$ cat src/rtl/resp_bus.sv
// resp_bus: slave->master response channel, a fully registered two-entry skid buffer that tags each accepted word.
// Latency: one edge from accept to resp_valid; backpressure: resp_ready drops only once both entries hold a word.
module resp_bus #(
  parameter int DATA_W = 24,
  parameter int SEQ_W  = 8
) (
  input  logic              clk,
  input  logic              RST,
  input  logic [DATA_W-1:0] slave_resp_data,
  input  logic              slave_resp_valid,
  output logic              resp_ready,
  output logic [DATA_W-1:0] resp_data,
  output logic [SEQ_W-1:0]  resp_seq,
  output logic              resp_valid,
  input  logic              master_ready,
  output logic [1:0]        occupancy
);

  typedef enum logic [1:0] {
    EMPTY = 2'd0,
    ONE   = 2'd1,
    TWO   = 2'd2
  } state_t;

  state_t            state_q, state_d;
  logic [DATA_W-1:0] main_dat_q, main_dat_d;
  logic [SEQ_W-1:0]  main_seq_q, main_seq_d;
  logic [DATA_W-1:0] skid_dat_q, skid_dat_d;
  logic [SEQ_W-1:0]  skid_seq_q, skid_seq_d;
  logic [SEQ_W-1:0]  seq_cnt_q, seq_cnt_d;
  logic              vld_q, vld_d;
  logic              rdy_q, rdy_d;
  logic              in_acc, out_acc;

  assign in_acc  = slave_resp_valid & rdy_q;
  assign out_acc = vld_q & master_ready;

  always_comb begin
    state_d    = state_q;
    main_dat_d = main_dat_q;
    main_seq_d = main_seq_q;
    skid_dat_d = skid_dat_q;
    skid_seq_d = skid_seq_q;
    seq_cnt_d  = in_acc ? seq_cnt_q + SEQ_W'(1) : seq_cnt_q;

    case (state_q)
      EMPTY: begin
        if (in_acc) begin
          main_dat_d = slave_resp_data;
          main_seq_d = seq_cnt_q;
          state_d    = ONE;
        end
      end
      ONE: begin
        if (in_acc && out_acc) begin
          main_dat_d = slave_resp_data;
          main_seq_d = seq_cnt_q;
        end else if (in_acc) begin
          skid_dat_d = slave_resp_data;
          skid_seq_d = seq_cnt_q;
          state_d    = TWO;
        end else if (out_acc) begin
          state_d    = EMPTY;
        end
      end
      TWO: begin
        // resp_ready is low here, so only the drain into main can happen
        if (out_acc) begin
          main_dat_d = skid_dat_q;
          main_seq_d = skid_seq_q;
          state_d    = ONE;
        end
      end
      default: state_d = EMPTY;
    endcase

    vld_d = (state_d != EMPTY);
    rdy_d = (state_d != TWO);
  end

  always_ff @(posedge clk or posedge RST) begin
    if (RST) begin
      state_q    <= EMPTY;
      main_dat_q <= '0;
      main_seq_q <= '0;
      skid_dat_q <= '0;
      skid_seq_q <= '0;
      seq_cnt_q  <= '0;
      vld_q      <= 1'b0;
      rdy_q      <= 1'b0;
    end else begin
      state_q    <= state_d;
      main_dat_q <= main_dat_d;
      main_seq_q <= main_seq_d;
      skid_dat_q <= skid_dat_d;
      skid_seq_q <= skid_seq_d;
      seq_cnt_q  <= seq_cnt_d;
      vld_q      <= vld_d;
      rdy_q      <= rdy_d;
    end
  end

  assign resp_ready = rdy_q;
  assign resp_valid = vld_q;
  assign resp_data  = main_dat_q;
  assign resp_seq   = main_seq_q;
  assign occupancy  = state_q;

endmodule

$ cat config.mk
export PLATFORM = asap7
export DESIGN_NAME = resp_bus
export DESIGN_NICKNAME = d
export VERILOG_FILES = /design/src/rtl/resp_bus.sv
export SDC_FILE = /design/constraint.sdc
export NUM_CORES = 1
export LEC_CHECK = 0
export BUFFER_PORTS_ARGS = -buffer_cell BUFx2_ASAP7_75t_R
export CORE_MARGIN = 1.2
export CORE_UTILIZATION = 40
export CORNER = TC
export CTS_CLUSTER_SIZE = 10
export DETAILED_ROUTE_END_ITERATION = 8
export PLACE_DENSITY = 0.65
export REMOVE_ABC_BUFFERS = 1
export SYNTH_ARGS = -nofsm -noshare
export SYNTH_HDL_FRONTEND = slang
export SYNTH_SLANG_ARGS = --single-unit
$ cat constraint.sdc
# times in ps, capacitances in fF
create_clock -name clk -period 258 [get_ports clk]
set_input_delay 51.6 -clock clk [delete_from_list [all_inputs] [get_ports clk]]
set_output_delay 51.6 -clock clk [all_outputs]
set_load 1 [all_outputs]
==> results.json, run 1 <==
{
  "io_pins": 64,
  "fin_area_um2": 70.6,
  "critical_path_class": "register to output pin",
  "critical-path-slowest-cell": "DFFASRHQNx1",
  "avgSynthCellArea_um2": 0.147,
  "grt_pass1_vias": 3927,
  "drt_first_pass_iters": 3,
  "final_cell_mix": "DFFASRHQNx1, TIEHIx1, BUFx2",
  "die-height_um": 14.5,
  "m4_wirelength_um": 118,
  "ys_top_cells_by_area": "DFFASRHQNx1, OAI21x1, AOI21x1",
  "grt_util_all_layers": 0.0715,
  "synth_area_um2": 58.4,
  "clock_latency_ps": 63,
  "synth.top_cell.area_share": 0.493,
  "dpl.hpwl_um": 825,
  "seq_power_share": 0.388,
  "drt_iter0_drc": 85,
  "start_util": 0.408,
  "cts-root-buf": "BUFx4",
  "hold_slack_ps": 5.17,
  "path_clk_slew_ps": 27,
  "grt_max_degree": 77,
  "crit_chain": "BUFx3 > INVx1 > BUFx2",
  "preCtsSetupSlack_ps": 12.3,
  "drt-m2-wl_um": 462,
  "viasPerCell": 6.72,
  "stdcell_count": 635,
  "powerDensity_mw_per_mm2": 26300,
  "fin_nets": 570,
  "worstHoldEndpoint": "skid_dat_q[9]",
  "drive_gt1_frac": 0.291,
  "grt_pass1_wl_um": 1940,
  "portBuffers": 63,
  "finClkSkew_ps": 4.41,
  "leakagePower_nw": 45.9,
  "switching_share": 0.385,
  "fin_crit_sh": 0.960,
  "wl_per_cell_um": 1.92,
  "rsz0062_at_grt": "no",
  "min_delay_path_depth": 3,
  "cp_data_required_time_ps": 206,
  "vdd_drop_max_uv": 6340,
  "num_antenna_cells": 0,
  "hold_violations": 0,
  "cts_tree": "done",
  "worstRegToRegCells": 5,
  "gp_congestion": 0.525,
  "worst_hold_path_type": "input port to register",
  "drt-total-wl_um": 1220,
  "finalCoreUtilization": 0.493,
  "arrival_ps": 196,
  "p_sw_mw": 0.714,
  "clockBufferDepth": 2,
  "end_kind": "output pin",
  "ys_warn_count": 1,
  "grt_overflow_total": 0,
  "startpoint": "occupancy[0]",
  "reg2reg_slack_ps": 10,
  "die_w_um": 14.5,
  "yosysTopAreaCell": "DFFASRHQNx1",
  "slew_headroom": 0.499,
  "maxCapViolations": 0,
  "num_rows": 44,
  "yosysSeqAreaShare": 0.493,
  "internal_power_mw": 1.14,
  "min_from": "slave_resp_data[9]",
  "r2r_end": "resp_data[7]",
  "ant_nets": 0,
  "synth-seq-cells": 76,
  "power_mw": 1.86,
  "finalMaxSlewViolations": 0,
  "status": "finished, final reports clean",
  "htreeDepth": 3,
  "worst_pin_slew_ps": 160,
  "clockPowerShare": 0.125,
  "start_kind": "register",
  "ys_types": 27,
  "cts_num_sinks": 76,
  "nFillCells": 775,
  "synth_cells": 398,
  "post_dp_cell_area_um2": 68.8,
  "dr_wl_m3_um": 595,
  "worst_slack_ps": 10.2,
  "place_inst": 618,
  "core_area_um2": 143,
  "final.min_clock_period_ps": 248,
  "cp_max_fo": 11,
  "die_area_um2": 210,
  "r2r-start": "resp_ready",
  "syn_to_final_growth_pct": 20.8,
  "vias": 4270,
  "drc_errors": 0,
  "max_freq_mhz": 4040,
  "crit_path_max_incr_delay_ps": 67,
  "numCtsBuffers": 9,
  "combPwrFrac": 0.487,
  "tns_ps": 0,
  "finalSetupViolCount": 0
}
[per-layer routing]
metal / GRT usage / part of all wire
M5: 0.0233 / 0.036
M2: 0.167 / 0.38
M7: 0 / 0
M3: 0.140 / 0.49
M6: 0 / 0
M4: 0.0197 / 0.097
[power groups by stage]
stage                     clock (mW)  sequential, mW  combinational [mW]
final                          0.232           0.720               0.905
after global routing           0.245           0.732               0.953
after CTS                      0.235           0.721               0.913
after floorplan                    0           0.739               0.635
after detailed placement           0           0.736               0.905
after global placement             0           0.731               0.898
[cells in the mapped netlist]
library cell,count
OR2x2,1
BUFx3,4
AND4x2,2
BUFx2,26
INVx3,2
OA21x2,32
OAI21x1,34
AND3x1,32
OR3x1,5
INVx2,3
BUFx12f,3
DFFASRHQNx1,76
AO221x1,1
NAND3x1,1
AOI21x1,32
NAND2x1,2
AO21x1,32
XOR2x2,6
AND5x2,1
AND2x2,3
NOR2x1,2
NOR3x2,1
TIEHIx1,1
OAI22x1,1
OR4x1,34
INVx1,59
OR5x1,2
[how the worst max path moves through the flow]
stage	endpoint	slack, ps	cells past startpoint
6_report	occupancy[0]	10	3
5_1_grt	occupancy[0]	2	3
4_1_cts	occupancy[0]	9	3
3_5_place_dp	resp_data[21]	12	5
3_3_place_gp	resp_data[12]	15	5
2_1_floorplan	skid_dat_q[15]	-239	3
[sequential cells by signal, summed over array words and instances (netlist names)]
register,count
resp_valid,1
resp_seq,8
skid_seq_q,8
seq_cnt_q,8
occupancy,2
resp_data,24
skid_dat_q,24
resp_ready,1
[logic make-up (layout without fill, tap and decap cells)]
family,Yosys count,count (layout),synth area share
AO/OA/AOI/OAI,132,132,0.241
flip-flops,76,76,0.493
XOR/XNOR,6,6,0.0165
buffers and inverters,97,171,0.102
other,1,76,0.000749
AND/OR/NAND/NOR,86,86,0.147
[what timing repair did]
| action | 4_1_cts | 5_1_grt |
|---|---|---|
| setup buffers | 1 | 0 |
| hold buffers | 0 | 0 |
| endpoints found under the setup margin | 1 | 0 |
| gates resized for setup | 0 | 0 |
[area by class of cell]
type | count | area [µm²] | area share
tap | 88 | 2.57 | 0.0363
tie | 76 | 3.32 | 0.0471
clock buffer | 11 | 1.33 | 0.0188
timing repair buffer | 91 | 7.63 | 0.108
multi-input combinational | 224 | 23.6 | 0.335
inverter | 64 | 2.92 | 0.0413
sequential | 76 | 28.8 | 0.408
clock inverter | 5 | 0.394 | 0.00558
[worst max-delay path, delay by kind of cell (launching register included)]
kind / cells / cell delay, ps
buffers and inverters: 3 / 65
DFF: 1 / 67
(Power assumes the default switching activity.)
==> inputs of run 2 (changes only) <==
--- a/constraint.sdc
+++ b/constraint.sdc
@@ -4,2 +4,2 @@
 set_output_delay 51.6 -clock clk [all_outputs]
-set_load 1 [all_outputs]
+set_load 2 [all_outputs]
==> results.json, run 2 (same netlist as run 1, synthesis figures left out) <==
{
  "slew_headroom": 0.500,
  "post_dp_cell_area_um2": 68.8,
  "cts_tree": "done",
  "clock_latency_ps": 63,
  "die-height_um": 14.5,
  "portBuffers": 63,
  "syn_to_final_growth_pct": 20.9,
  "powerDensity_mw_per_mm2": 26800,
  "io_pins": 64,
  "cts_num_sinks": 76,
  "hold_violations": 0,
  "final.min_clock_period_ps": 248,
  "path_delay_family": "flip-flops",
  "finalSetupViolCount": 0,
  "start_util": 0.408,
  "maxCapViolations": 0,
  "core_area_um2": 143,
  "fin_area_um2": 70.7,
  "arrival_ps": 291,
  "multi_input_area_um2": 23.6,
  "num_antenna_cells": 0,
  "grt_util_all_layers": 0.0715,
  "hold_buffers": 0,
  "nFillCells": 774,
  "cp_max_fo": 17,
  "fin_nets": 570,
  "die_area_um2": 210,
  "crit_chain": "INVx3 > AND5x2 > NOR3x2 > BUFx6f > OAI21x1",
  "grtUsagem3": 0.140,
  "busiest_layer": "M2",
  "viasPerCell": 6.71,
  "path_clk_slew_ps": 27,
  "dpl.hpwl_um": 825,
  "finalMaxSlewViolations": 0,
  "ant_nets": 0,
  "vdd_drop_max_uv": 6370,
  "grt_pass1_vias": 3927,
  "worst_pin_slew_ps": 160,
  "drt_iter0_drc": 87,
  "worst_hold_path_type": "input port to register",
  "grt_util_m2": 0.167,
  "worst_slack_ps": 10.3,
  "die_w_um": 14.5,
  "drt-total-wl_um": 1220,
  "htreeDepth": 3,
  "start_kind": "register",
  "gp_congestion": 0.525,
  "rsz0062_at_grt": "no",
  "fin_crit_sh": 0.960,
  "drc_errors": 0,
  "finClkSkew_ps": 4.45,
  "critical_path_class": "register to register",
  "clockBufferDepth": 2,
  "grt_pass1_wl_um": 1940,
  "critical-path-slowest-cell": "DFFASRHQNx1",
  "leakagePower_nw": 46.0,
  "crit_path_max_incr_delay_ps": 80,
  "drt_first_pass_iters": 3,
  "numCtsBuffers": 9,
  "reg2reg_slack_ps": 10,
  "final_cell_mix": "DFFASRHQNx1, TIEHIx1, BUFx2",
  "vias": 4263,
  "cts-root-buf": "BUFx4",
  "m4_usage": 0.0197,
  "grt_max_degree": 77,
  "num_rows": 44,
  "wl_per_cell_um": 1.92,
  "crit_buf_inv": 2,
  "max_freq_mhz": 4040,
  "cp_data_required_time_ps": 301,
  "grt_overflow_total": 0,
  "drive_gt1_frac": 0.291,
  "end_kind": "register",
  "preCtsSetupSlack_ps": 12.3,
  "status": "finished, final reports clean",
  "register_area_um2": 28.8
}
==> run 2: cell types whose count changed in the layout (fill, tap and decap cells not counted) <==
cell and delta:
BUFx3 -1, BUFx6f +1
==> run 2: what timing repair did <==
item / CTS / global route
setup endpoints to repair: 1 / 1
gates resized for setup: 0 / 1
pin swaps: 0 / 0
endpoints found under the hold margin: 0 / 0
setup buffers: 1 / 0
==> run 2: area by class of cell <==
type	instances	area share
Sequential cell	76	0.408
Tie cell	76	0.0470
Clock inverter	5	0.00557
Clock buffer	11	0.0188
Tap cell	88	0.0363
Inverter	64	0.0413
Timing Repair Buffer	91	0.109
Multi-Input combinational cell	224	0.335
==> run 2: worst paths after layout <==
| check | cells after the start | from | endpoint |
|---|---|---|---|
| max in group asynchronous | 3 | RST | skid_dat_q[7] |
| worst min register to register | 1 | seq_cnt_q[7] | skid_seq_q[7] |
| worst max-delay path | 5 | resp_ready | resp_data[7] |
| min in group asynchronous | 3 | RST | skid_dat_q[1] |
| worst max register to register | 5 | resp_ready | resp_data[7] |
| worst min-delay path | 3 | slave_resp_data[9] | skid_dat_q[9] |
==> run 2: tightest hold or removal path, cell delays in order <==
cell and delay, ps:
BUFx2 15, INVx1 11, AOI21x1 11
==> run 2: routing by layer <==
layer	share of wire	routed length, µm
M2	0.38	460
M4	0.098	120
M3	0.49	596
M6	0	0
M5	0.036	44
M7	0	0
==> run 2: power by group <==
part	total (mW)	internal, mW	switching (mW)
combinational	0.940	0.437	0.504
clock	0.232	0.104	0.128
sequential	0.721	0.606	0.115
total	1.89	1.15	0.747
==> run 2: through the flow <==
step	power [mW]	utilization	cells	TNS, ps	hold WS, ps
detailed placement	1.67	0.481	618	0	67.2
global placement	1.66	0.481	618	0	67.5
finish	1.89	0.494	635	0	5.18
floorplan	1.41	-	440	-12796	58.8
CTS	1.90	0.493	635	0	5.39
global route	1.97	0.494	635	0	2.32
==> inputs of run 3 (changes only) <==
- PLACE_DENSITY: 0.65 -> not set
==> results.json, run 3 (same netlist as run 1, synthesis figures left out) <==
{
  "status": "finished, final reports clean",
  "numCtsBuffers": 9,
  "drive_gt1_frac": 0.297,
  "die-height_um": 14.5,
  "cp_max_fo": 8,
  "core_area_um2": 143,
  "dpl.hpwl_um": 794,
  "cp_data_required_time_ps": 305,
  "leakagePower_nw": 47.4,
  "gp_congestion": 0.533,
  "wl_per_cell_um": 1.90,
  "max_freq_mhz": 3960,
  "clockBufferDepth": 2,
  "drt_iter0_drc": 75,
  "die_area_um2": 210,
  "grt_pass1_vias": 4135,
  "vias": 4186,
  "final_cell_mix": "DFFASRHQNx1, TIEHIx1, BUFx2",
  "grt_overflow_total": 0,
  "rsz0062_at_grt": "yes",
  "min_delay_path_depth": 3,
  "htreeDepth": 3,
  "start_util": 0.408,
  "portBuffers": 63,
  "finClkSkew_ps": 3.95,
  "finalMaxSlewViolations": 0,
  "vdd_drop_max_uv": 6330,
  "drt-total-wl_um": 1210,
  "grt_util_all_layers": 0.0727,
  "internal_power_mw": 1.18,
  "fin_area_um2": 71.3,
  "cts_num_sinks": 76,
  "cts_tree": "done",
  "die_w_um": 14.5,
  "p_sw_mw": 0.733,
  "final.min_clock_period_ps": 252,
  "path_clk_slew_ps": 23,
  "cts-root-buf": "BUFx4",
  "grt_pass1_wl_um": 2000,
  "drt_first_pass_iters": 3,
  "drc_errors": 0,
  "worst_hold_path_type": "input port to register",
  "syn_to_final_growth_pct": 22.0,
  "grt_max_degree": 77,
  "hold_violations": 0,
  "powerDensity_mw_per_mm2": 26800,
  "switching_share": 0.383,
  "worstRegToRegCells": 6,
  "arrival_ps": 300,
  "slew_headroom": 0.585,
  "combPwrFrac": 0.496,
  "power_mw": 1.91,
  "fin_crit_sh": 0.979,
  "ant_nets": 0,
  "end_kind": "register",
  "viasPerCell": 6.57,
  "clockPowerShare": 0.127,
  "finalSetupViolCount": 0,
  "num_antenna_cells": 0,
  "start_kind": "register",
  "clock_latency_ps": 62,
  "maxCapViolations": 0,
  "critical_path_class": "register to register",
  "num_rows": 44,
  "io_pins": 64,
  "seq_power_share": 0.377,
  "post_dp_cell_area_um2": 68.7,
  "finalCoreUtilization": 0.498,
  "hold_buffers": 0,
  "fin_nets": 572,
  "worst_pin_slew_ps": 133
}
## run 3: changes by cell type in the layout (fill, tap and decap cells not counted), moves of 2 or more
cell,before,now
BUFx3,17,20
BUFx8,0,3
BUFx2,63,65
INVx3,6,2
BUFx6f,11,8
## run 3: final cells by class
| type | count | area, µm² |
|---|---|---|
| Fill cell | 740 | 71.8 |
| Sequential cell | 76 | 28.8 |
| Multi-Input combinational cell | 224 | 23.7 |
| Timing Repair Buffer | 93 | 8.11 |
| Tie cell | 76 | 3.32 |
| Inverter | 64 | 2.92 |
| Tap cell | 88 | 2.57 |
| Clock buffer | 16 | 1.87 |
## run 3: path summary, 6_finish.rpt
path,end,slack [ps],startpoint
worst min register to register,skid_seq_q[6],65,seq_cnt_q[6]
worst max register to register,resp_valid,6,resp_ready
worst min-delay path,skid_dat_q[14],8,slave_resp_data[14]
max in group asynchronous,resp_seq[5],194,RST
min in group asynchronous,resp_data[7],21,RST
worst max-delay path,resp_valid,6,resp_ready
## run 3: layer usage
metal,track usage,routed length [µm],up-vias
M7,0,0,-
M5,0.0198,34,0
M6,0,0,0
M1,-,-,1569
M2,0.167,471,2335
M3,0.148,601,238
M4,0.0195,104,44
## run 3: what timing repair did
| item | CTS | global route |
|---|---|---|
| resized for setup | 2 | 8 |
| hold endpoints to repair | 0 | 0 |
| setup buffers | 1 | 3 |
| endpoints found under the setup margin | 1 | 22 |
## run 3: critical path, stage by stage, from the launching register on
cell and delay (ps):
DFFASRHQNx1 77, BUFx3 31, OR3x2 43, BUFx3 30, OAI22x1 25, INVx3 12
NAND3x1 17
## run 3: power by group through the flow
stage               clock network, mW  logic [mW]  registers (mW)
floorplan                           0       0.668           0.739
global placement                    0       0.934           0.732
detailed placement                  0       0.938           0.734
CTS                             0.247       0.944           0.722
global route                    0.256        1.00           0.735
finish                          0.244       0.949           0.722
## run 3: per-stage QoR
step           hold WS, ps  TNS [ps]  instances  worst slack [ps]
2_1_floorplan         58.8    -12796        440              -239
3_3_place_gp          66.5         0        617              7.89
3_5_place_dp          67.0         0        617              4.30
5_1_grt               5.36     -4.69        637             -1.03
6_report              7.59         0        637              5.53
4_1_cts               7.05         0        634              2.69
